### src/rtl/xorshift_seed_finder_pkg.sv
`default_nettype none
// +------------------------------------------------------------------------+
// | Package : xorshift_seed_finder_pkg                                     |
// | Purpose : Shared constants for the xorshift32 seed finder: the eight    |
// |           accepted 7-segment patterns {g,f,e,d,c,b,a}, the FSM state   |
// |           encoding, the xorshift shift amounts and a one-step helper.  |
// | Ports   : none (package)                                               |
// | Rev     : 1.0  initial release                                         |
// +------------------------------------------------------------------------+
package xorshift_seed_finder_pkg;

   // Segment patterns for digits 0..7, bit order {g,f,e,d,c,b,a}
   localparam logic [6:0] c_seg_0 = 7'b0111111;
   localparam logic [6:0] c_seg_1 = 7'b0000110;
   localparam logic [6:0] c_seg_2 = 7'b1011011;
   localparam logic [6:0] c_seg_3 = 7'b1001111;
   localparam logic [6:0] c_seg_4 = 7'b1100110;
   localparam logic [6:0] c_seg_5 = 7'b1101101;
   localparam logic [6:0] c_seg_6 = 7'b1111100;
   localparam logic [6:0] c_seg_7 = 7'b0000111;

   // xorshift32 shift amounts, applied in this order: <<, >>, <<
   localparam int c_shift_a = 13;
   localparam int c_shift_b = 17;
   localparam int c_shift_c = 5;

   typedef enum logic [2:0] {
      ST_IDLE      = 3'd0,
      ST_COLLECT   = 3'd1,
      ST_SEARCH    = 3'd2,
      ST_DONE_OK   = 3'd3,
      ST_DONE_FAIL = 3'd4
   } state_t;

   // One xorshift32 step with 32-bit truncating shifts
   function automatic logic [31:0] xs_step(input logic [31:0] s);
      logic [31:0] t;
      t = s ^ (s << c_shift_a);
      t = t ^ (t >> c_shift_b);
      t = t ^ (t << c_shift_c);
      return t;
   endfunction

endpackage
`default_nettype wire

### src/rtl/xorshift_seed_finder_seg7_decode.sv
`default_nettype none
// +------------------------------------------------------------------------+
// | Module  : xorshift_seed_finder_seg7_decode                             |
// | Purpose : Combinational 7-segment to 3-bit digit decoder. Only the     |
// |           eight generator patterns (digits 0..7) are accepted.         |
// | Ports   : i_seg   [6:0] in  segment pattern {g,f,e,d,c,b,a}            |
// |           o_valid       out pattern is one of the eight digits         |
// |           o_digit [2:0] out decoded digit (0 when not valid)           |
// | Rev     : 1.0  initial release                                         |
// +------------------------------------------------------------------------+
module xorshift_seed_finder_seg7_decode
   import xorshift_seed_finder_pkg::*;
(
   input  logic [6:0] i_seg,
   output logic       o_valid,
   output logic [2:0] o_digit
);

   always_comb begin
      o_valid = 1'b1;
      o_digit = 3'd0;
      case (i_seg)
         c_seg_0: o_digit = 3'd0;
         c_seg_1: o_digit = 3'd1;
         c_seg_2: o_digit = 3'd2;
         c_seg_3: o_digit = 3'd3;
         c_seg_4: o_digit = 3'd4;
         c_seg_5: o_digit = 3'd5;
         c_seg_6: o_digit = 3'd6;
         c_seg_7: o_digit = 3'd7;
         default: begin
            o_valid = 1'b0;
            o_digit = 3'd0;
         end
      endcase
   end

endmodule
`default_nettype wire

### src/rtl/xorshift_seed_finder.sv
`default_nettype none
// +------------------------------------------------------------------------+
// | Module  : xorshift_seed_finder                                         |
// | Purpose : Watches the 7-segment output of an xorshift32 digit          |
// |           generator, buffers N_OBS decoded digits, then brute-forces   |
// |           every seed (one xorshift step per cycle, ascending) and      |
// |           reports the lowest seed consistent with the observations.    |
// | Ports   : clk            in  clock                                     |
// |           reset          in  synchronous, active-high                  |
// |           seg_valid      in  1-cycle strobe, seg_in holds a new digit  |
// |           seg_in   [6:0] in  segment pattern {g,f,e,d,c,b,a}           |
// |           busy           out collecting (>=1 sample) or searching      |
// |           found          out search succeeded (DONE_OK)                |
// |           fail           out no seed matched (DONE_FAIL)               |
// |           bad_seg        out 1-cycle pulse on an undecodable strobe    |
// |           seed_out       out recovered seed while found, else 0        |
// | Rev     : 1.0  initial release                                         |
// +------------------------------------------------------------------------+
module xorshift_seed_finder
   import xorshift_seed_finder_pkg::*;
#(
   parameter int N_OBS  = 4,
   parameter int SEED_W = 6
)(
   input  logic              clk,
   input  logic              reset,
   input  logic              seg_valid,
   input  logic [6:0]        seg_in,
   output logic              busy,
   output logic              found,
   output logic              fail,
   output logic              bad_seg,
   output logic [SEED_W-1:0] seed_out
);

   localparam int c_cnt_w = $clog2(N_OBS + 1);
   localparam int c_k_w   = $clog2(N_OBS);
   // cand carries one extra bit so the last-seed test is an exact compare
   localparam logic [SEED_W:0] c_cand_last = {1'b0, {SEED_W{1'b1}}};

   state_t              r_state;
   state_t              w_state_next;

   logic [c_cnt_w-1:0]  r_cnt;
   logic [2:0]          r_obs [N_OBS];
   logic [SEED_W:0]     r_cand;
   logic [c_k_w-1:0]    r_k;
   logic [31:0]         r_s;
   logic                r_bad_seg;

   logic                w_dec_valid;
   logic [2:0]          w_dec_digit;
   logic [31:0]         w_s_next;
   logic [2:0]          w_obs_k;
   logic [SEED_W:0]     w_cand_inc;

   // FSM-issued datapath commands
   logic                w_store_first;
   logic                w_store_next;
   logic                w_start;
   logic                w_advance;
   logic                w_next_cand;
   logic                w_bad;

   xorshift_seed_finder_seg7_decode u_dec (
      .i_seg   (seg_in),
      .o_valid (w_dec_valid),
      .o_digit (w_dec_digit)
   );

   assign w_s_next   = xs_step(r_s);
   assign w_cand_inc = r_cand + {{SEED_W{1'b0}}, 1'b1};

   // Observation selected by the search index
   always_comb begin
      w_obs_k = 3'd0;
      for (int i = 0; i < N_OBS; i++) begin
         if (r_k == c_k_w'(i)) begin
            w_obs_k = r_obs[i];
         end
      end
   end

   // ---------------------------------------------------------------------
   // State register
   // ---------------------------------------------------------------------
   always_ff @(posedge clk) begin
      if (reset) begin
         r_state <= ST_IDLE;
      end else begin
         r_state <= w_state_next;
      end
   end

   // ---------------------------------------------------------------------
   // Next state, datapath commands and status outputs
   // ---------------------------------------------------------------------
   always_comb begin
      w_state_next  = r_state;
      w_store_first = 1'b0;
      w_store_next  = 1'b0;
      w_start       = 1'b0;
      w_advance     = 1'b0;
      w_next_cand   = 1'b0;
      w_bad         = 1'b0;
      busy          = 1'b0;
      found         = 1'b0;
      fail          = 1'b0;
      seed_out      = '0;

      case (r_state)
         ST_IDLE, ST_DONE_OK, ST_DONE_FAIL: begin
            // N_OBS >= 2, so a first sample can never complete a set
            if (seg_valid) begin
               if (w_dec_valid) begin
                  w_store_first = 1'b1;
                  w_state_next  = ST_COLLECT;
               end else begin
                  w_bad = 1'b1;
               end
            end
         end

         ST_COLLECT: begin
            if (seg_valid) begin
               if (w_dec_valid) begin
                  w_store_next = 1'b1;
                  if (r_cnt == c_cnt_w'(N_OBS - 1)) begin
                     w_start      = 1'b1;
                     w_state_next = ST_SEARCH;
                  end
               end else begin
                  w_bad = 1'b1;
               end
            end
         end

         ST_SEARCH: begin
            // Strobes are deliberately ignored here, including bad patterns
            if (w_s_next[2:0] == w_obs_k) begin
               if (r_k == c_k_w'(N_OBS - 1)) begin
                  w_state_next = ST_DONE_OK;
               end else begin
                  w_advance = 1'b1;
               end
            end else if (r_cand == c_cand_last) begin
               w_state_next = ST_DONE_FAIL;
            end else begin
               w_next_cand = 1'b1;
            end
         end

         default: begin
            w_state_next = ST_IDLE;
         end
      endcase

      busy  = (r_state == ST_COLLECT) || (r_state == ST_SEARCH);
      found = (r_state == ST_DONE_OK);
      fail  = (r_state == ST_DONE_FAIL);
      // cand is frozen in DONE_OK, so it doubles as the result register
      if (r_state == ST_DONE_OK) begin
         seed_out = r_cand[SEED_W-1:0];
      end
   end

   assign bad_seg = r_bad_seg;

   // ---------------------------------------------------------------------
   // Datapath: observation buffer, counters, xorshift state
   // ---------------------------------------------------------------------
   always_ff @(posedge clk) begin
      if (reset) begin
         r_cnt     <= '0;
         r_cand    <= '0;
         r_k       <= '0;
         r_s       <= '0;
         r_bad_seg <= 1'b0;
         for (int i = 0; i < N_OBS; i++) begin
            r_obs[i] <= 3'd0;
         end
      end else begin
         r_bad_seg <= w_bad;

         if (w_store_first) begin
            r_obs[0] <= w_dec_digit;
            r_cnt    <= c_cnt_w'(1);
         end

         if (w_store_next) begin
            for (int i = 0; i < N_OBS; i++) begin
               if (r_cnt == c_cnt_w'(i)) begin
                  r_obs[i] <= w_dec_digit;
               end
            end
            r_cnt <= r_cnt + c_cnt_w'(1);
         end

         if (w_start) begin
            r_cand <= '0;
            r_k    <= '0;
            r_s    <= '0;
         end

         if (w_advance) begin
            r_s <= w_s_next;
            r_k <= r_k + c_k_w'(1);
         end

         if (w_next_cand) begin
            r_cand <= w_cand_inc;
            r_k    <= '0;
            r_s    <= {{(32 - SEED_W - 1){1'b0}}, w_cand_inc};
         end
      end
   end

endmodule
`default_nettype wire

### config.mk
export PLATFORM = ihp-sg13g2
export DESIGN_NAME = xorshift_seed_finder
export DESIGN_NICKNAME = d
export VERILOG_FILES = /design/src/rtl/xorshift_seed_finder_pkg.sv /design/src/rtl/xorshift_seed_finder_seg7_decode.sv /design/src/rtl/xorshift_seed_finder.sv
export SDC_FILE = /design/constraint.sdc
export NUM_CORES = 1
export LEC_CHECK = 0
export CAP_MARGIN = 20
export CORE_MARGIN = 22
export CORE_UTILIZATION = 45
export CTS_CLUSTER_DIAMETER = 60
export DETAILED_ROUTE_END_ITERATION = 8
export DONT_BUFFER_PORTS = 1
export HOLD_SLACK_MARGIN = 0.02
export PLACE_DENSITY_LB_ADDON = 0.1
export SYNTH_ARGS = -nofsm -noshare
export SYNTH_HDL_FRONTEND = slang
export SYNTH_SLANG_ARGS = --single-unit
### constraint.sdc
create_clock -name clk -period 2.7 [get_ports clk]
set_input_delay 0.54 -clock clk [delete_from_list [all_inputs] [get_ports clk]]
set_output_delay 0.54 -clock clk [all_outputs]
set_load 0.03 [all_outputs]
### ihp-sg13g2_excerpts/config.mk
# From ihp-sg13g2/config.mk (excerpt)
# A value set with ?= is a default, which the design's own settings replace.
export DONT_USE_CELLS += \
sg13g2_lgcp_1 \
sg13g2_sighold \
sg13g2_slgcp_1 \
sg13g2_dfrbp_2
export MIN_ROUTING_LAYER    ?= Metal2
export MAX_ROUTING_LAYER    ?= Metal5
### ihp-sg13g2_excerpts/tech.lef
# From ihp-sg13g2/lef/sg13g2_tech.lef (excerpt)
LAYER Metal2
  TYPE ROUTING ;
  DIRECTION VERTICAL ;
  PITCH 0.48 ;
  WIDTH 0.20 ;
END Metal2
LAYER Metal3
  TYPE ROUTING ;
  DIRECTION HORIZONTAL ;
  PITCH 0.42 ;
  WIDTH 0.20 ;
END Metal3
LAYER Metal4
  TYPE ROUTING ;
  DIRECTION VERTICAL ;
  PITCH 0.48 ;
  WIDTH 0.20 ;
END Metal4
LAYER Metal5
  TYPE ROUTING ;
  DIRECTION HORIZONTAL ;
  PITCH 0.42 ;
  WIDTH 0.20 ;
END Metal5
# From ihp-sg13g2/lef/sg13g2_stdcell.lef (excerpt)
SITE CoreSite
  CLASS CORE ;
  SIZE 0.48 BY 3.78 ;
END CoreSite
### ihp-sg13g2_excerpts/setRC.tcl
# From ihp-sg13g2/setRC.tcl (excerpt)
# kohm/um and pF/um, for estimates until the routed wires are extracted.
set_layer_rc -layer Metal2 -resistance 2.53519E-03 -capacitance 1.69121E-04
set_layer_rc -layer Metal3 -resistance 1.54329E-03 -capacitance 1.82832E-04
set_layer_rc -layer Metal4 -resistance 6.31424E-04 -capacitance 1.66454E-04
set_layer_rc -layer Metal5 -resistance 6.84051E-04 -capacitance 8.57431E-05
set_wire_rc -signal -resistance 2.07259E-03 -capacitance 1.73072E-04
set_wire_rc -clock -resistance 2.48603E-03 -capacitance 1.44812E-04
### ihp-sg13g2_excerpts/cells.lib
/* An excerpt, not the whole library; the values are those that the flow read. Cells: for some kinds
   of gate, the type with the most total area after synthesis (run 1). Some cells of the worst setup
   path after layout (run 1) are included. Delay tables are given for some arcs of that path, cut to
   the rows and columns near its slews and loads. Of an arc's conditions, only those that set its
   delay on the path are kept. Everything else is left out. */
/* ihp-sg13g2/lib/sg13g2_stdcell_typ_1p20V_25C.lib */
library (sg13g2_stdcell_typ_1p20V_25C) {
  delay_model : table_lookup;
  capacitive_load_unit (1,pf);
  leakage_power_unit : "1pW";
  time_unit : "1ns";
  voltage_unit : "1V";
  nom_temperature : 25;
  nom_voltage : 1.2;
  operating_conditions (sg13g2_stdcell_typ_1p20V_25C) {
    process : 1;
    temperature : 25;
    voltage : 1.2;
  }
  lu_table_template (TIMING_DELAY_7x7ds1) {
    variable_1 : input_net_transition;
    variable_2 : total_output_net_capacitance;
  }
  cell (sg13g2_a21oi_1) {
    area : 9.072;
    cell_leakage_power : 114.477;
    pin (Y) {
      direction : "output";
      function : "!((A1*A2)+B1)";
    }
    pin (A1) {
      direction : "input";
      capacitance : 0.00301392;
    }
    pin (A2) {
      direction : "input";
      capacitance : 0.00304949;
    }
    pin (B1) {
      direction : "input";
      capacitance : 0.00287829;
    }
  }
  cell (sg13g2_a21oi_2) {
    area : 14.5152;
    pin (Y) {
      direction : "output";
      function : "!((A1*A2)+B1)";
      timing () {
        related_pin : "B1";
        timing_sense : negative_unate;
        timing_type : combinational;
        when : "(A1 * !A2)";
        cell_rise (TIMING_DELAY_7x7ds1) {
          index_1 ("0.0186, 0.0966, 0.174");
          index_2 ("0.001, 0.0468");
          values ( \
            "0.0401992, 0.177198", \
            "0.0660543, 0.212434", \
            "0.0811689, 0.246335" \
          );
        }
      }
    }
    pin (A1) {
      direction : "input";
      capacitance : 0.00581304;
    }
    pin (A2) {
      direction : "input";
      capacitance : 0.00608028;
    }
    pin (B1) {
      direction : "input";
      capacitance : 0.00564011;
    }
  }
  cell (sg13g2_buf_1) {
    area : 7.2576;
    pin (X) {
      direction : "output";
      function : "A";
      timing () {
        related_pin : "A";
        timing_sense : positive_unate;
        timing_type : combinational;
        cell_fall (TIMING_DELAY_7x7ds1) {
          index_1 ("0.0186, 0.0966, 0.174");
          index_2 ("0.039, 0.0648, 0.108");
          values ( \
            "0.142774, 0.200168, 0.296146", \
            "0.177085, 0.234525, 0.330515", \
            "0.198522, 0.256115, 0.352066" \
          );
        }
      }
    }
    pin (A) {
      direction : "input";
      capacitance : 0.00226339;
    }
  }
  cell (sg13g2_dfrbpq_1) {
    area : 48.9888;
    cell_leakage_power : 510.516;
    pin (Q) {
      direction : "output";
      function : "IQ";
      timing () {
        related_pin : "CLK";
        timing_sense : non_unate;
        timing_type : rising_edge;
        cell_rise (TIMING_DELAY_7x7ds1) {
          index_1 ("0.0186, 0.0966, 0.174");
          index_2 ("0.0234, 0.039, 0.0648");
          values ( \
            "0.221556, 0.264872, 0.336742", \
            "0.259702, 0.303134, 0.374646", \
            "0.28525, 0.328671, 0.400172" \
          );
        }
      }
    }
    pin (CLK) {
      direction : "input";
      capacitance : 0.00276968;
    }
    pin (D) {
      direction : "input";
      capacitance : 0.00141962;
    }
    pin (RESET_B) {
      direction : "input";
      capacitance : 0.00508666;
    }
    ff (IQ,IQN) {
      clear : "RESET_B'";
      clocked_on : "CLK";
      next_state : "D";
    }
  }
  cell (sg13g2_nand2_2) {
    area : 10.8864;
    pin (Y) {
      direction : "output";
      function : "!(A*B)";
      timing () {
        related_pin : "B";
        timing_sense : negative_unate;
        timing_type : combinational;
        cell_fall (TIMING_DELAY_7x7ds1) {
          index_1 ("0.0966, 0.174");
          index_2 ("0.001, 0.0468, 0.078");
          values ( \
            "0.0573555, 0.170153, 0.237361", \
            "0.0707263, 0.201703, 0.271956" \
          );
        }
      }
    }
    pin (A) {
      direction : "input";
      capacitance : 0.00559162;
    }
    pin (B) {
      direction : "input";
      capacitance : 0.00571313;
    }
  }
  cell (sg13g2_nor2_1) {
    area : 7.2576;
    cell_leakage_power : 82.9235;
    pin (Y) {
      direction : "output";
      function : "!(A+B)";
    }
    pin (A) {
      direction : "input";
      capacitance : 0.00304068;
    }
    pin (B) {
      direction : "input";
      capacitance : 0.00291906;
    }
  }
  cell (sg13g2_nor3_2) {
    area : 16.3296;
    pin (Y) {
      direction : "output";
      function : "!(A+B+C)";
      timing () {
        related_pin : "A";
        timing_sense : negative_unate;
        timing_type : combinational;
        cell_rise (TIMING_DELAY_7x7ds1) {
          index_1 ("0.0186, 0.0966, 0.174");
          index_2 ("0.001, 0.0468");
          values ( \
            "0.0698204, 0.274513", \
            "0.0948904, 0.301871", \
            "0.109775, 0.323608" \
          );
        }
      }
    }
    pin (A) {
      direction : "input";
      capacitance : 0.00575969;
    }
    pin (B) {
      direction : "input";
      capacitance : 0.0057518;
    }
    pin (C) {
      direction : "input";
      capacitance : 0.00557185;
    }
  }
  cell (sg13g2_or2_1) {
    area : 9.072;
    pin (X) {
      direction : "output";
      function : "(A+B)";
      timing () {
        related_pin : "A";
        timing_sense : positive_unate;
        timing_type : combinational;
        cell_rise (TIMING_DELAY_7x7ds1) {
          index_1 ("0.0966, 0.174, 0.3294");
          index_2 ("0.001, 0.0234, 0.039");
          values ( \
            "0.0935304, 0.160028, 0.203514", \
            "0.117497, 0.184864, 0.228309", \
            "0.152188, 0.221451, 0.264793" \
          );
        }
      }
    }
    pin (A) {
      direction : "input";
      capacitance : 0.00246875;
    }
    pin (B) {
      direction : "input";
      capacitance : 0.00229712;
    }
  }
  cell (sg13g2_xnor2_1) {
    area : 14.5152;
    cell_leakage_power : 194.767;
    pin (Y) {
      direction : "output";
      function : "!(A^B)";
      timing () {
        related_pin : "B";
        timing_sense : positive_unate;
        timing_type : combinational;
        when : "A";
        cell_rise (TIMING_DELAY_7x7ds1) {
          index_1 ("0.0186, 0.0966, 0.174, 0.3294");
          index_2 ("0.001, 0.0234, 0.039, 0.0648");
          values ( \
            "0.0680719, 0.134896, 0.177704, 0.248856", \
            "0.100331, 0.168662, 0.211868, 0.283028", \
            "0.121679, 0.190904, 0.234317, 0.305513", \
            "0.151833, 0.223555, 0.266759, 0.337825" \
          );
        }
      }
      timing () {
        related_pin : "B";
        timing_sense : non_unate;
        timing_type : combinational;
        cell_rise (TIMING_DELAY_7x7ds1) {
          index_1 ("0.0186, 0.0966, 0.174");
          index_2 ("0.001, 0.0234, 0.039");
          values ( \
            "0.04714, 0.18021, 0.270233", \
            "0.0754391, 0.216223, 0.306536", \
            "0.0931871, 0.250497, 0.341779" \
          );
        }
      }
    }
    pin (A) {
      direction : "input";
      capacitance : 0.00562179;
    }
    pin (B) {
      direction : "input";
      capacitance : 0.00508831;
    }
  }
}
# == The excerpt's cells in the synthesized netlist (run 1) ==
# synth_cell_usage
lib_cell,count,total_area_um2
dfrbpq_1,60,2939.3
xnor2_1,56,812.9
a21oi_1,35,317.5
a21oi_2,20,290.3
nor2_1,38,275.8
buf_1,16,116.1
nor3_2,1,16.3
nand2_2,1,10.9
or2_1,1,9.1
other types (28),242,2706.9
all cells,470,7495.1

# == Worst setup path after layout (run 1), arc by arc ==
# Loads are pin plus wire capacitance. Wire resistance can move a delay away from a plain table lookup.
# layout_path_start
kind,register to register
launch_clock_arrival_ns,0.3308
# layout_arcs
lib_cell,pins,edges,wire_delay_in_ns,input_slew_ns,fanout,output_load_pF,arc_delay_ns,out_arrival_ns
dfrbpq_1,CLK->Q,rise->rise,0.0000,0.0316,5,0.0370,0.2655,0.5962
xnor2_1,B->Y,rise->rise,0.0006,0.1553,1,0.0055,0.1305,0.7273
xnor2_1,B->Y,rise->rise,0.0000,0.0942,3,0.0288,0.2464,0.9738
xor2_1,B->X,rise->fall,0.0005,0.2592,3,0.0192,0.2176,1.1919
nor3_2,A->Y,fall->rise,0.0003,0.1693,8,0.0326,0.2560,1.4482
or2_1,A->X,rise->rise,0.0005,0.2415,7,0.0370,0.2381,1.6869
nand2_2,B->Y,rise->fall,0.0008,0.1560,4,0.0242,0.1318,1.8194
buf_1,A->X,fall->fall,0.0003,0.0955,6,0.0395,0.1768,1.9965
buf_1,A->X,fall->fall,0.0013,0.1276,6,0.0464,0.2016,2.1994
a21oi_2,B1->Y,fall->rise,0.0006,0.1488,1,0.0025,0.0815,2.2815
# layout_capture
arrival_time_ns,2.2815
required_ns,2.9033
setup_slack_ns,0.6218

==> flow_summary_export.csv, run 1 <==
group,metric,value,unit
floorplanning,rows,33,
route,metal4WireLength,340,um
pwr,power_switching,0.000296,W
logic_synthesis,yosys_most_used_dff,"dfrbpq_1",
pwr,clkPwrFrac,0.364,
global_route,grt_start_max_net_pins,35,
route,ant_nets,0,
timing,holdWs,0.262,ns
route,post_drt_wl_per_cell,23.7,um
pwr,switching_share,0.151,
pwr,pwr-share-comb,0.020,
worst_hold_path,hold_class,"input port to flip-flop",
route,route.metal3.wl,5280,um
outcome,violations,"max-fanout violations",
worst_setup_path,startpoint_type,"flip-flop",
pwr,share_seq_of_total_power,0.615,
route,routed_via_density,5.95,
pwr,power-per-cell-area,247,mW/mm^2
outcome,outcome,"finished with violations",
route,drc,0,
logic_synthesis,syn_area_per_cell,15.9,um^2
route,dr.pass1.iters,4,
pwr,ir_worst_vdd,3850,uV
clocking,cts_tree,"done",
logic_synthesis,ys_warn_count,1,
timing,final_hold_viol_count,0,
logic_synthesis,synth_cell_type_count,37,
place,placed_area,0.00754,mm^2
worst_setup_path,crit_arrival,2.28,ns
logic_synthesis,ys_seq_area_frac,0.392,
finish,most-common-layout-cells,"60 x dfrbpq_1, 60 x tiehi, 56 x xnor2_1",
worst_setup_path,worstSetupPathType,"flip-flop to flip-flop",
finish,num-nets-final,537,
finish,final_cell_area,0.00796,mm^2
timing,fin_skew,0.00539,ns
pwr,intPower,0.00167,W
route,wl_metal2,6930,um
place,place_ws,0.525,ns
clocking,cts_setup_buffers,0,
flow_run,drv_cap,0,
global_route,overflow,0,
global_route,grt_pass1_vias,3177,
floorplanning,die_h,173,um
clocking,cts_inserted_buffers,17,
floorplanning,core_area,0.0160,mm^2
timing,slew_violations,0,
clocking,cts_root_buf,"buf_4",
route,routed_wl,12500,um
timing,fin_crit,2.08,ns
finish,fin_util,0.496,
clocking,htreeDepth,4,
timing,fin_crit_sh,0.770,
timing,drv_fanout,1,
floorplanning,io_pins,20,
global_route,grt_pass1_wl,20200,um
finish,diodes,0,
place,place.gp.congestion,0.480,
logic_synthesis,synth_cells,470,
timing,setup_slack,0.622,ns
finish,drive_gt1_frac,0.0888,
floorplanning,die_x,173,um
route,routed.top_layer,"Metal4",
place,dp_hpwl,9390,um
logic_synthesis,ys_seq_elements,60,
worst_setup_path,required,2.90,ns
route,route.vias.total,3149,
place,numPortBuffers,0,
timing,max_slew_margin,0.823,
clocking,hold_buffers,0,
timing,tns,0,ns
worst_setup_path,setup.worst_path.end_class,"flip-flop",
floorplanning,die-area,0.0299,mm^2
timing,tightestPinTransition,0.445,ns
global_route,track_usage,0.0589,
timing,rsz0062_at_grt,"no",
route,drt-initial-drc-count,147,
clocking,post_cts_resized,0,
pwr,p_leak,533,nW
global_route,antenna_found_initial,0,
timing,setup_viol,0,
clocking,clock_latency,0.33,ns
finish,areaGrowthSynthToFinish,6.15,%
clocking,path_clk_slew,0.03,ns
clocking,clockBufferDepth,2,
timing,fmax,481,MHz
logic_synthesis,syn_area,0.00750,mm^2
floorplanning,start_util,0.467,
floorplanning,taps,0,
finish,fillerInstances,947,
clocking,clkSinkCount,60,
worst_setup_path,worstPathMaxFanout,8,
-- sequential cells by signal, indices dropped and copies added, names as in the netlist --
signal / cells
r_cnt: 3
r_s: 32
r_cand: 7
r_k: 2
r_state: 3
bad_seg: 1
r_obs: 12
-- power by group through the flow --
stage	Clock [W]	Sequential (W)	Combinational, W
after detailed placement	0	0.00122	0.0000390
after CTS	0.000734	0.00121	0.0000392
after global placement	0	0.00122	0.0000390
after floorplan	0	0.00122	0.0000455
final	0.000715	0.00121	0.0000402
after global routing	0.000774	0.00121	0.0000461
-- synth_stat cells (6+ instances only) --
| cell type | number | area share |
|---|---|---|
| dfrbpq_1 | 60 | 0.39 |
| xnor2_1 | 56 | 0.11 |
| nor2_1 | 38 | 0.037 |
| a21oi_1 | 35 | 0.042 |
| o21ai_1 | 25 | 0.030 |
| nand2_1 | 22 | 0.021 |
| nand3_1 | 21 | 0.025 |
| a21oi_2 | 20 | 0.039 |
| and2_1 | 18 | 0.022 |
| nor3_1 | 18 | 0.022 |
| xor2_1 | 17 | 0.033 |
| buf_1 | 16 | 0.015 |
| nand3b_1 | 14 | 0.024 |
| nor2b_1 | 13 | 0.016 |
| nand2b_1 | 11 | 0.013 |
| buf_2 | 10 | 0.012 |
| buf_4 | 10 | 0.019 |
| inv_1 | 10 | 0.0073 |
| or3_1 | 9 | 0.015 |
| a22oi_1 | 6 | 0.0087 |
-- logic make-up (layout without fill, tap and decap cells) --
group	after synthesis	after routing	synth area share
XOR/XNOR	73	73	0.141
buffers and inverters	52	52	0.0789
other	1	60	0.000968
flip-flops	60	60	0.392
AND/OR/NAND/NOR	185	185	0.231
multiplexers	7	7	0.0249
AO/OA/AOI/OAI	92	92	0.131
-- final cells by class --
cell class              instances  area [um^2]  share of cell area
flip-flops and latches         60         2940               0.369
clock buffers                  17          392              0.0493
repair buffers                 21          156              0.0196
clock inverters                 4         21.8             0.00274
multi-input cells             357         3960               0.497
inverters                      10         54.4             0.00684
tie cells                      60          435              0.0547
-- stage by stage --
step           total power, W  cells
2_1_floorplan         0.00126    529
3_3_place_gp          0.00126    508
3_5_place_dp          0.00126    508
4_1_cts               0.00198    529
5_1_grt               0.00203    529
6_report              0.00196    529
-- per-layer routing --
metal / vias up / GRT usage
Metal1: 1691 / -
Metal2: 1408 / 0.156
Metal3: 50 / 0.0867
Metal4: 0 / 0.000747
Metal5: - / 0
-- worst paths after layout --
path,start,depth (start not counted),end,slack (ns)
setup / recovery,r_s[6],9,r_s[22],0.62
hold / removal,reset,1,r_obs[3][0],0.26
setup reg to reg,r_s[6],9,r_s[22],0.62
hold reg to reg,r_obs[3][0],2,r_obs[3][0],0.29
-- critical path, stage by stage (launching register included) --
cell and delay (ns):
dfrbpq_1 0.27, xnor2_1 0.13, xnor2_1 0.25, xor2_1 0.22, nor3_2 0.26, or2_1 0.24, nand2_2 0.13, buf_1 0.18
buf_1 0.20, a21oi_2 0.08
Note: power is estimated with default switching activity, not from simulation.
==> run 2: changes to the inputs <==
Settings changed: ABC_AREA set to 1.
Clock period 2.7 ns to 1.75 ns, I/O delays scaled along.
==> run 2 against run 1 <==
The run still ends with max-fanout violations unresolved. First-iteration DRC count down 2.7%. Final cell count rose by 21%. Worst hold slack worse by 0.19 ns. Highest routed layer unchanged. Sequential power increased by 70%. Critical path depth increased by 2. Sequential cell count stayed put. Power up 120%.
==> flow_summary_export.csv, run 2 <==
group,metric,value,unit
timing,slew_violations,0,
pwr,power-per-cell-area,519,mW/mm^2
place,dp_hpwl,10200,um
timing,drv_fanout,1,
route,dr.pass1.iters,4,
worst_setup_path,endpoint,"r_s[16]",
floorplanning,core_area,0.0159,mm^2
global_route,grt_pass1_vias,3635,
clocking,clockBufferDepth,2,
floorplanning,taps,0,
global_route,track_usage,0.0637,
worst_setup_path,startpoint_type,"flip-flop",
outcome,violations,"max-fanout violations",
global_route,metal4_usage,0,
worst_setup_path,rr_startpoint,"r_s[5]",
route,ant_nets,0,
finish,largest_reg_flops,32,
pwr,report.power.total,0.00430,W
pwr,clkPwrFrac,0.256,
route,route.vias.total,3407,
worst_setup_path,setup.worst_path.end_class,"flip-flop",
finish,areaGrowthSynthToFinish,13.1,%
timing,fin_crit_sh,0.911,
pwr,p_leak,500,nW
pwr,intPower,0.00310,W
logic_synthesis,synth_cell_type_count,27,
timing,tightestPinTransition,0.432,ns
finish,drive_gt1_frac,0.138,
worst_hold_path,hold_class,"input port to flip-flop",
pwr,pwr-share-comb,0.265,
logic_synthesis,yosysMostFrequentCell,"nand2_1",
worst_setup_path,cp_slowest_cell,"dfrbpq_2",
logic_synthesis,syn_area,0.00733,mm^2
floorplanning,io_pins,20,
worst_setup_path,worstPathMaxFanout,8,
route,routed_via_density,5.33,
global_route,top_usage_layer,"Metal2",
logic_synthesis,synth_top_area_cell,"dfrbpq_1",
worst_setup_path,reg2reg_depth,11,
place,placed_area,0.00781,mm^2
outcome,outcome,"finished with violations",
timing,fin_skew,0.00277,ns
timing,holdWs,0.0681,ns
logic_synthesis,synth_top_cells_by_count,"105 x nand2_1, 64 x nor2_1, 60 x dfrbpq_1",
worst_setup_path,timing.rr.end,"r_s[16]",
finish,reg_top3,"r_s x32, r_obs x12, r_cand x7",
flow_run,drv_cap,0,
pwr,share_seq_of_total_power,0.479,
finish,ff_latch_area,0.00294,mm^2
finish,fin_cells,639,
logic_synthesis,syn_area_per_cell,14.0,um^2
worst_setup_path,required,1.95,ns
global_route,gr-usage-metal2,0.153,
worst_setup_path,crit_start,"r_s[5]",
worst_setup_path,r2r_setup_slack,0.16,ns
place,place_ws,0.0655,ns
pwr,power_switching,0.00120,W
clocking,path_clk_slew,0.03,ns
place,numPortBuffers,0,
global_route,grt_pass1_wl,21200,um
floorplanning,die_h,172,um
clocking,hold_buffers,0,
logic_synthesis,synth_top_area_frac,0.401,
logic_synthesis,yosys_most_used_dff,"dfrbpq_1",
floorplanning,rows,33,
clocking,cts_root_buf,"buf_4",
timing,setup_viol,0,
route,drt-initial-drc-count,143,
worst_setup_path,slowest_delay,0.20,ns
clocking,clock_latency,0.33,ns
pwr,ir_worst_vdd,15100,uV
global_route,grt_use_metal3,0.107,
floorplanning,die_x,172,um
clocking,htreeDepth,4,
timing,fmax,628,MHz
timing,setup_slack,0.157,ns
timing,final_hold_viol_count,0,
global_route,grt_start_max_net_pins,17,
logic_synthesis,synth_area_leaders,"dfrbpq_1 40%, nand2_1 10%, xnor2_1 8.5%, nor2_1 6.3%, nand3_1 4.5%",
global_route,antenna_found_initial,0,
worst_setup_path,worstSetupPathType,"flip-flop to flip-flop",
finish,num-nets-final,647,
route,drc,0,
timing,fin_crit,1.59,ns
route,post_drt_wl_per_cell,20.0,um
global_route,overflow,0,
finish,diodes,0,
finish,final_common_cell,"nand2_1",
place,dpl.cell_count,614,
finish,largest_register,"r_s",
logic_synthesis,synth_cells,524,
route,routed_wl,12800,um
floorplanning,die-area,0.0295,mm^2
worst_setup_path,crit_arrival,1.79,ns
clocking,cts_inserted_buffers,17,
timing,max_slew_margin,0.828,
finish,fillerInstances,958,
logic_synthesis,ys_warn_count,1,
finish,most-common-layout-cells,"102 x nand2_1, 63 x nor2_1, 60 x tiehi",
logic_synthesis,ys_seq_area_frac,0.401,
floorplanning,start_util,0.462,
finish,multi_input_area,0.00384,mm^2
finish,final_cell_area,0.00829,mm^2
worst_setup_path,cp_cell_sequence,"xnor2_1 -> xnor2_1 -> xnor2_1 -> nand3_1 -> buf_2 -> nand3_1 -> buf_2 -> nand2_1 -> buf_4 -> buf_2 -> a21oi_1",
logic_synthesis,ys_seq_elements,60,
clocking,cts_tree,"done",
place,place.gp.congestion,0.491,
pwr,switching_share,0.279,
clocking,clkSinkCount,60,
## run 2: cell types whose count changed after synthesis, sizes merged, moves of 14 or more
cell / delta
nand3b: -14
nand3: +15
a21oi: -15
nand2: +111
inv: +30
buf: -23
and2: -18
nor2: +24
## run 2: power groups by stage
stage	registers, W	clock network [W]	logic [W]
after floorplan	0.00206	0	0.00100
after global placement	0.00208	0	0.00112
after detailed placement	0.00208	0	0.00112
after CTS	0.00206	0.00113	0.00113
after global routing	0.00207	0.00119	0.00128
final	0.00206	0.00110	0.00114
## run 2: final cells by class
| class | instances | share of cell area |
|---|---|---|
| Clock buffer | 17 | 0.0473 |
| Clock inverter | 4 | 0.00263 |
| Inverter | 40 | 0.0265 |
| Multi-Input combinational cell | 404 | 0.463 |
| Sequential cell | 60 | 0.355 |
| Tie cell | 60 | 0.0525 |
| Timing Repair Buffer | 54 | 0.0525 |
## run 2: how the worst min path moves through the flow
stage | startpoint | to | depth (start not counted)
2_1_floorplan | r_cand[6] | r_cand[6] | 2
6_report | reset | r_cand[3] | 1
3_5_place_dp | r_cand[6] | r_cand[6] | 2
3_3_place_gp | r_cand[6] | r_cand[6] | 2
5_1_grt | reset | r_cand[3] | 1
4_1_cts | reset | r_cand[3] | 1
## run 2: kinds of logic (layout without fill, tap and decap cells)
kind of cell / count (synthesis) / after routing / share of synthesized area
compound gates: 63 / 63 / 0.0874
buf+inv: 59 / 115 / 0.0758
simple gates: 285 / 285 / 0.324
xor+xnor: 56 / 56 / 0.111
other cells: 1 / 60 / 0.000990
flops: 60 / 60 / 0.401
## run 2: metrics by stage
step           utilization  setup TNS, ns
6_report             0.522              0
4_1_cts              0.519              0
5_1_grt              0.522       -0.00373
2_1_floorplan            -              0
3_5_place_dp         0.493              0
3_3_place_gp         0.493              0
## run 2: routing by layer
layer	routed length [um]	vias to the layer above
Metal3	5860	51
Metal2	6590	1473
Metal5	0	-
Metal1	-	1883
Metal4	336	0
## run 2: worst max-delay path: cells and delay by family, from the launching register on
family          cells  cell delay (ns)
simple gates        3             0.24
buf+inv             4             0.45
flops               1             0.20
compound gates      1             0.09
xor+xnor            3             0.48
## run 2: repair_timing
item | in CTS | in global routing
setup buffers | 0 | 4
setup endpoints to repair | 0 | 41
resized for setup | 0 | 12
==> run 3: changes to the inputs <==
Settings changed: PLACE_DENSITY set to 0.74, PLACE_DENSITY_LB_ADDON 0.1 to not set.
==> run 3 against run 2 <==
The run still ends with max-fanout violations unresolved. Non-clock buffer count increased by 6. Sequential share of layout area decreased by 0.47 points. Register-to-register slack got worse by 0.02 ns. Combinational power is 11% higher. Design area rose by 1.2%. Highest routed layer is now Metal5. Worst hold slack improved by 0.0020 ns. Largest cell class unchanged. Routed wire length is 3.3% higher. Sequential power hardly changed.
==> flow_summary_export.csv, run 3 (synthesis results as in run 2) <==
group,metric,value,unit
outcome,outcome,"finished with violations",
outcome,violations,"max-fanout violations",
route,drt-initial-drc-count,155,
timing,tightestPinTransition,0.463,ns
route,post_drt_wl_per_cell,20.5,um
worst_setup_path,path_common_cell,"nand2_1",
finish,areaGrowthSynthToFinish,14.5,%
route,drc,0,
route,route.vias.total,3621,
clocking,clkSinkCount,60,
floorplanning,start_util,0.462,
timing,fmax,620,MHz
global_route,track_usage,0.0642,
floorplanning,die-area,0.0295,mm^2
worst_setup_path,crit_arrival,1.82,ns
place,dpl.cell_count,615,
worst_setup_path,startpoint_type,"flip-flop",
timing,final_hold_viol_count,0,
clocking,clock_latency,0.33,ns
global_route,antenna_found_initial,0,
timing,setup_viol,0,
finish,largest_register,"r_s",
place,numPortBuffers,0,
clocking,hold_buffers,0,
worst_setup_path,reg2reg_depth,16,
floorplanning,die_h,172,um
worst_setup_path,slowest_delay,0.21,ns
timing,drv_fanout,1,
floorplanning,die_x,172,um
route,dr.pass1.iters,4,
worst_setup_path,worstPathMaxFanout,6,
worst_setup_path,timing.rr.end,"r_state[0]",
finish,diodes,0,
worst_setup_path,worstSetupPathType,"flip-flop to flip-flop",
pwr,power-per-cell-area,527,mW/mm^2
route,ant_nets,0,
timing,slew_violations,0,
global_route,grt_pass1_wl,21400,um
route,routed_via_density,5.61,
clocking,cts_tree,"done",
clocking,htreeDepth,4,
global_route,grt_pass1_vias,3600,
worst_setup_path,crit_start,"r_s[4]",
clocking,cts_root_buf,"buf_4",
worst_hold_path,hold_class,"input port to flip-flop",
timing,fin_crit,1.61,ns
clocking,clockBufferDepth,2,
worst_setup_path,required,1.96,ns
place,place.gp.congestion,0.489,
worst_setup_path,cp_slowest_cell,"dfrbpq_1",
finish,reg_top3,"r_s x32, r_obs x12, r_cand x7",
finish,fin_cells,645,
timing,max_slew_margin,0.815,
finish,drive_gt1_frac,0.135,
finish,most-common-layout-cells,"103 x nand2_1, 62 x nor2_1, 60 x tiehi",
global_route,overflow,0,
worst_setup_path,r2r_setup_slack,0.14,ns
finish,largest_reg_flops,32,
global_route,grt_start_max_net_pins,17,
flow_run,drv_cap,0,
worst_setup_path,setup.worst_path.end_class,"flip-flop",
worst_setup_path,cp_cell_sequence,"inv_1 -> nand2_2 -> nand2_2 -> nand2_1 -> nand2_1 -> buf_1 -> nand2_1 -> nand2_1 -> nor2_2 -> nand4_1 -> buf_1 -> nand3_1 -> buf_1 -> nand2_1 -> nand2_1 -> nor2_1",
place,dp_hpwl,10300,um
route,routed_wl,13200,um
worst_setup_path,endpoint,"r_state[0]",
floorplanning,rows,33,
pwr,p_leak,499,nW
finish,num-nets-final,653,
clocking,path_clk_slew,0.03,ns
timing,fin_skew,0.00619,ns
finish,fin_util,0.529,
pwr,ir_worst_vdd,10300,uV
floorplanning,core_area,0.0159,mm^2
floorplanning,taps,0,
floorplanning,io_pins,20,
finish,final_common_cell,"nand2_1",
clocking,cts_inserted_buffers,17,
worst_setup_path,rr_startpoint,"r_s[4]",
timing,fin_crit_sh,0.921,
## run 3: worst max-delay path: cells and delay by family (launching register included)
family | cells | cell delay, ns
flip-flops | 1 | 0.21
AND/OR/NAND/NOR | 12 | 0.84
buffers and inverters | 4 | 0.44
## run 3: how the worst min path moves through the flow
| stage | start | endpoint | slack [ns] | cells past startpoint |
|---|---|---|---|---|
| 2_1_floorplan | r_cand[6] | r_cand[6] | 0.25 | 2 |
| 3_3_place_gp | r_cand[6] | r_cand[6] | 0.26 | 2 |
| 3_5_place_dp | r_cand[6] | r_cand[6] | 0.27 | 2 |
| 4_1_cts | reset | r_cand[2] | 0.06 | 1 |
| 5_1_grt | reset | r_s[4] | 0.05 | 1 |
| 6_report | reset | r_cand[2] | 0.07 | 1 |
## run 3: layout make-up
type                            count  area [um^2]
Tie cell                           60          435
Fill cell                         943         7480
Timing Repair Buffer               60          541
Sequential cell                    60         2940
Multi-Input combinational cell    404         3840
Clock inverter                      4         21.8
Inverter                           40          220
Clock buffer                       17          392
## run 3: timing repair
| action | in CTS | in global routing |
|---|---|---|
| endpoints found under the hold margin | 0 | 0 |
| setup buffers | 0 | 9 |
| resized for setup | 1 | 14 |
| pin swaps | 0 | 4 |
| setup endpoints to repair | 1 | 39 |
## run 3: per-layer routing
metal	GRT usage	wire length, um	vias up
Metal1	-	-	1893
Metal2	0.166	7010	1588
Metal3	0.0985	5510	138
Metal4	0.000633	688	2
Metal5	0	3	-
## run 3: stage by stage
step	total power, W	TNS, ns	setup WS (ns)	hold slack (ns)	cell area, um^2
5_1_grt	0.00463	-0.192	-0.0397	0.0485	8390
2_1_floorplan	0.00306	0	0.244	0.254	7760
4_1_cts	0.00435	0	0.0592	0.0616	8270
3_5_place_dp	0.00323	0	0.0414	0.266	7860
6_report	0.00443	0	0.138	0.0701	8390
3_3_place_gp	0.00320	0	0.0251	0.264	7860
## run 3: power breakdown
part           total (W)  switching, W  internal [W]
Combinational    0.00126      0.000775      0.000482
Clock            0.00111      0.000414      0.000695
Sequential       0.00206     0.0000661       0.00199
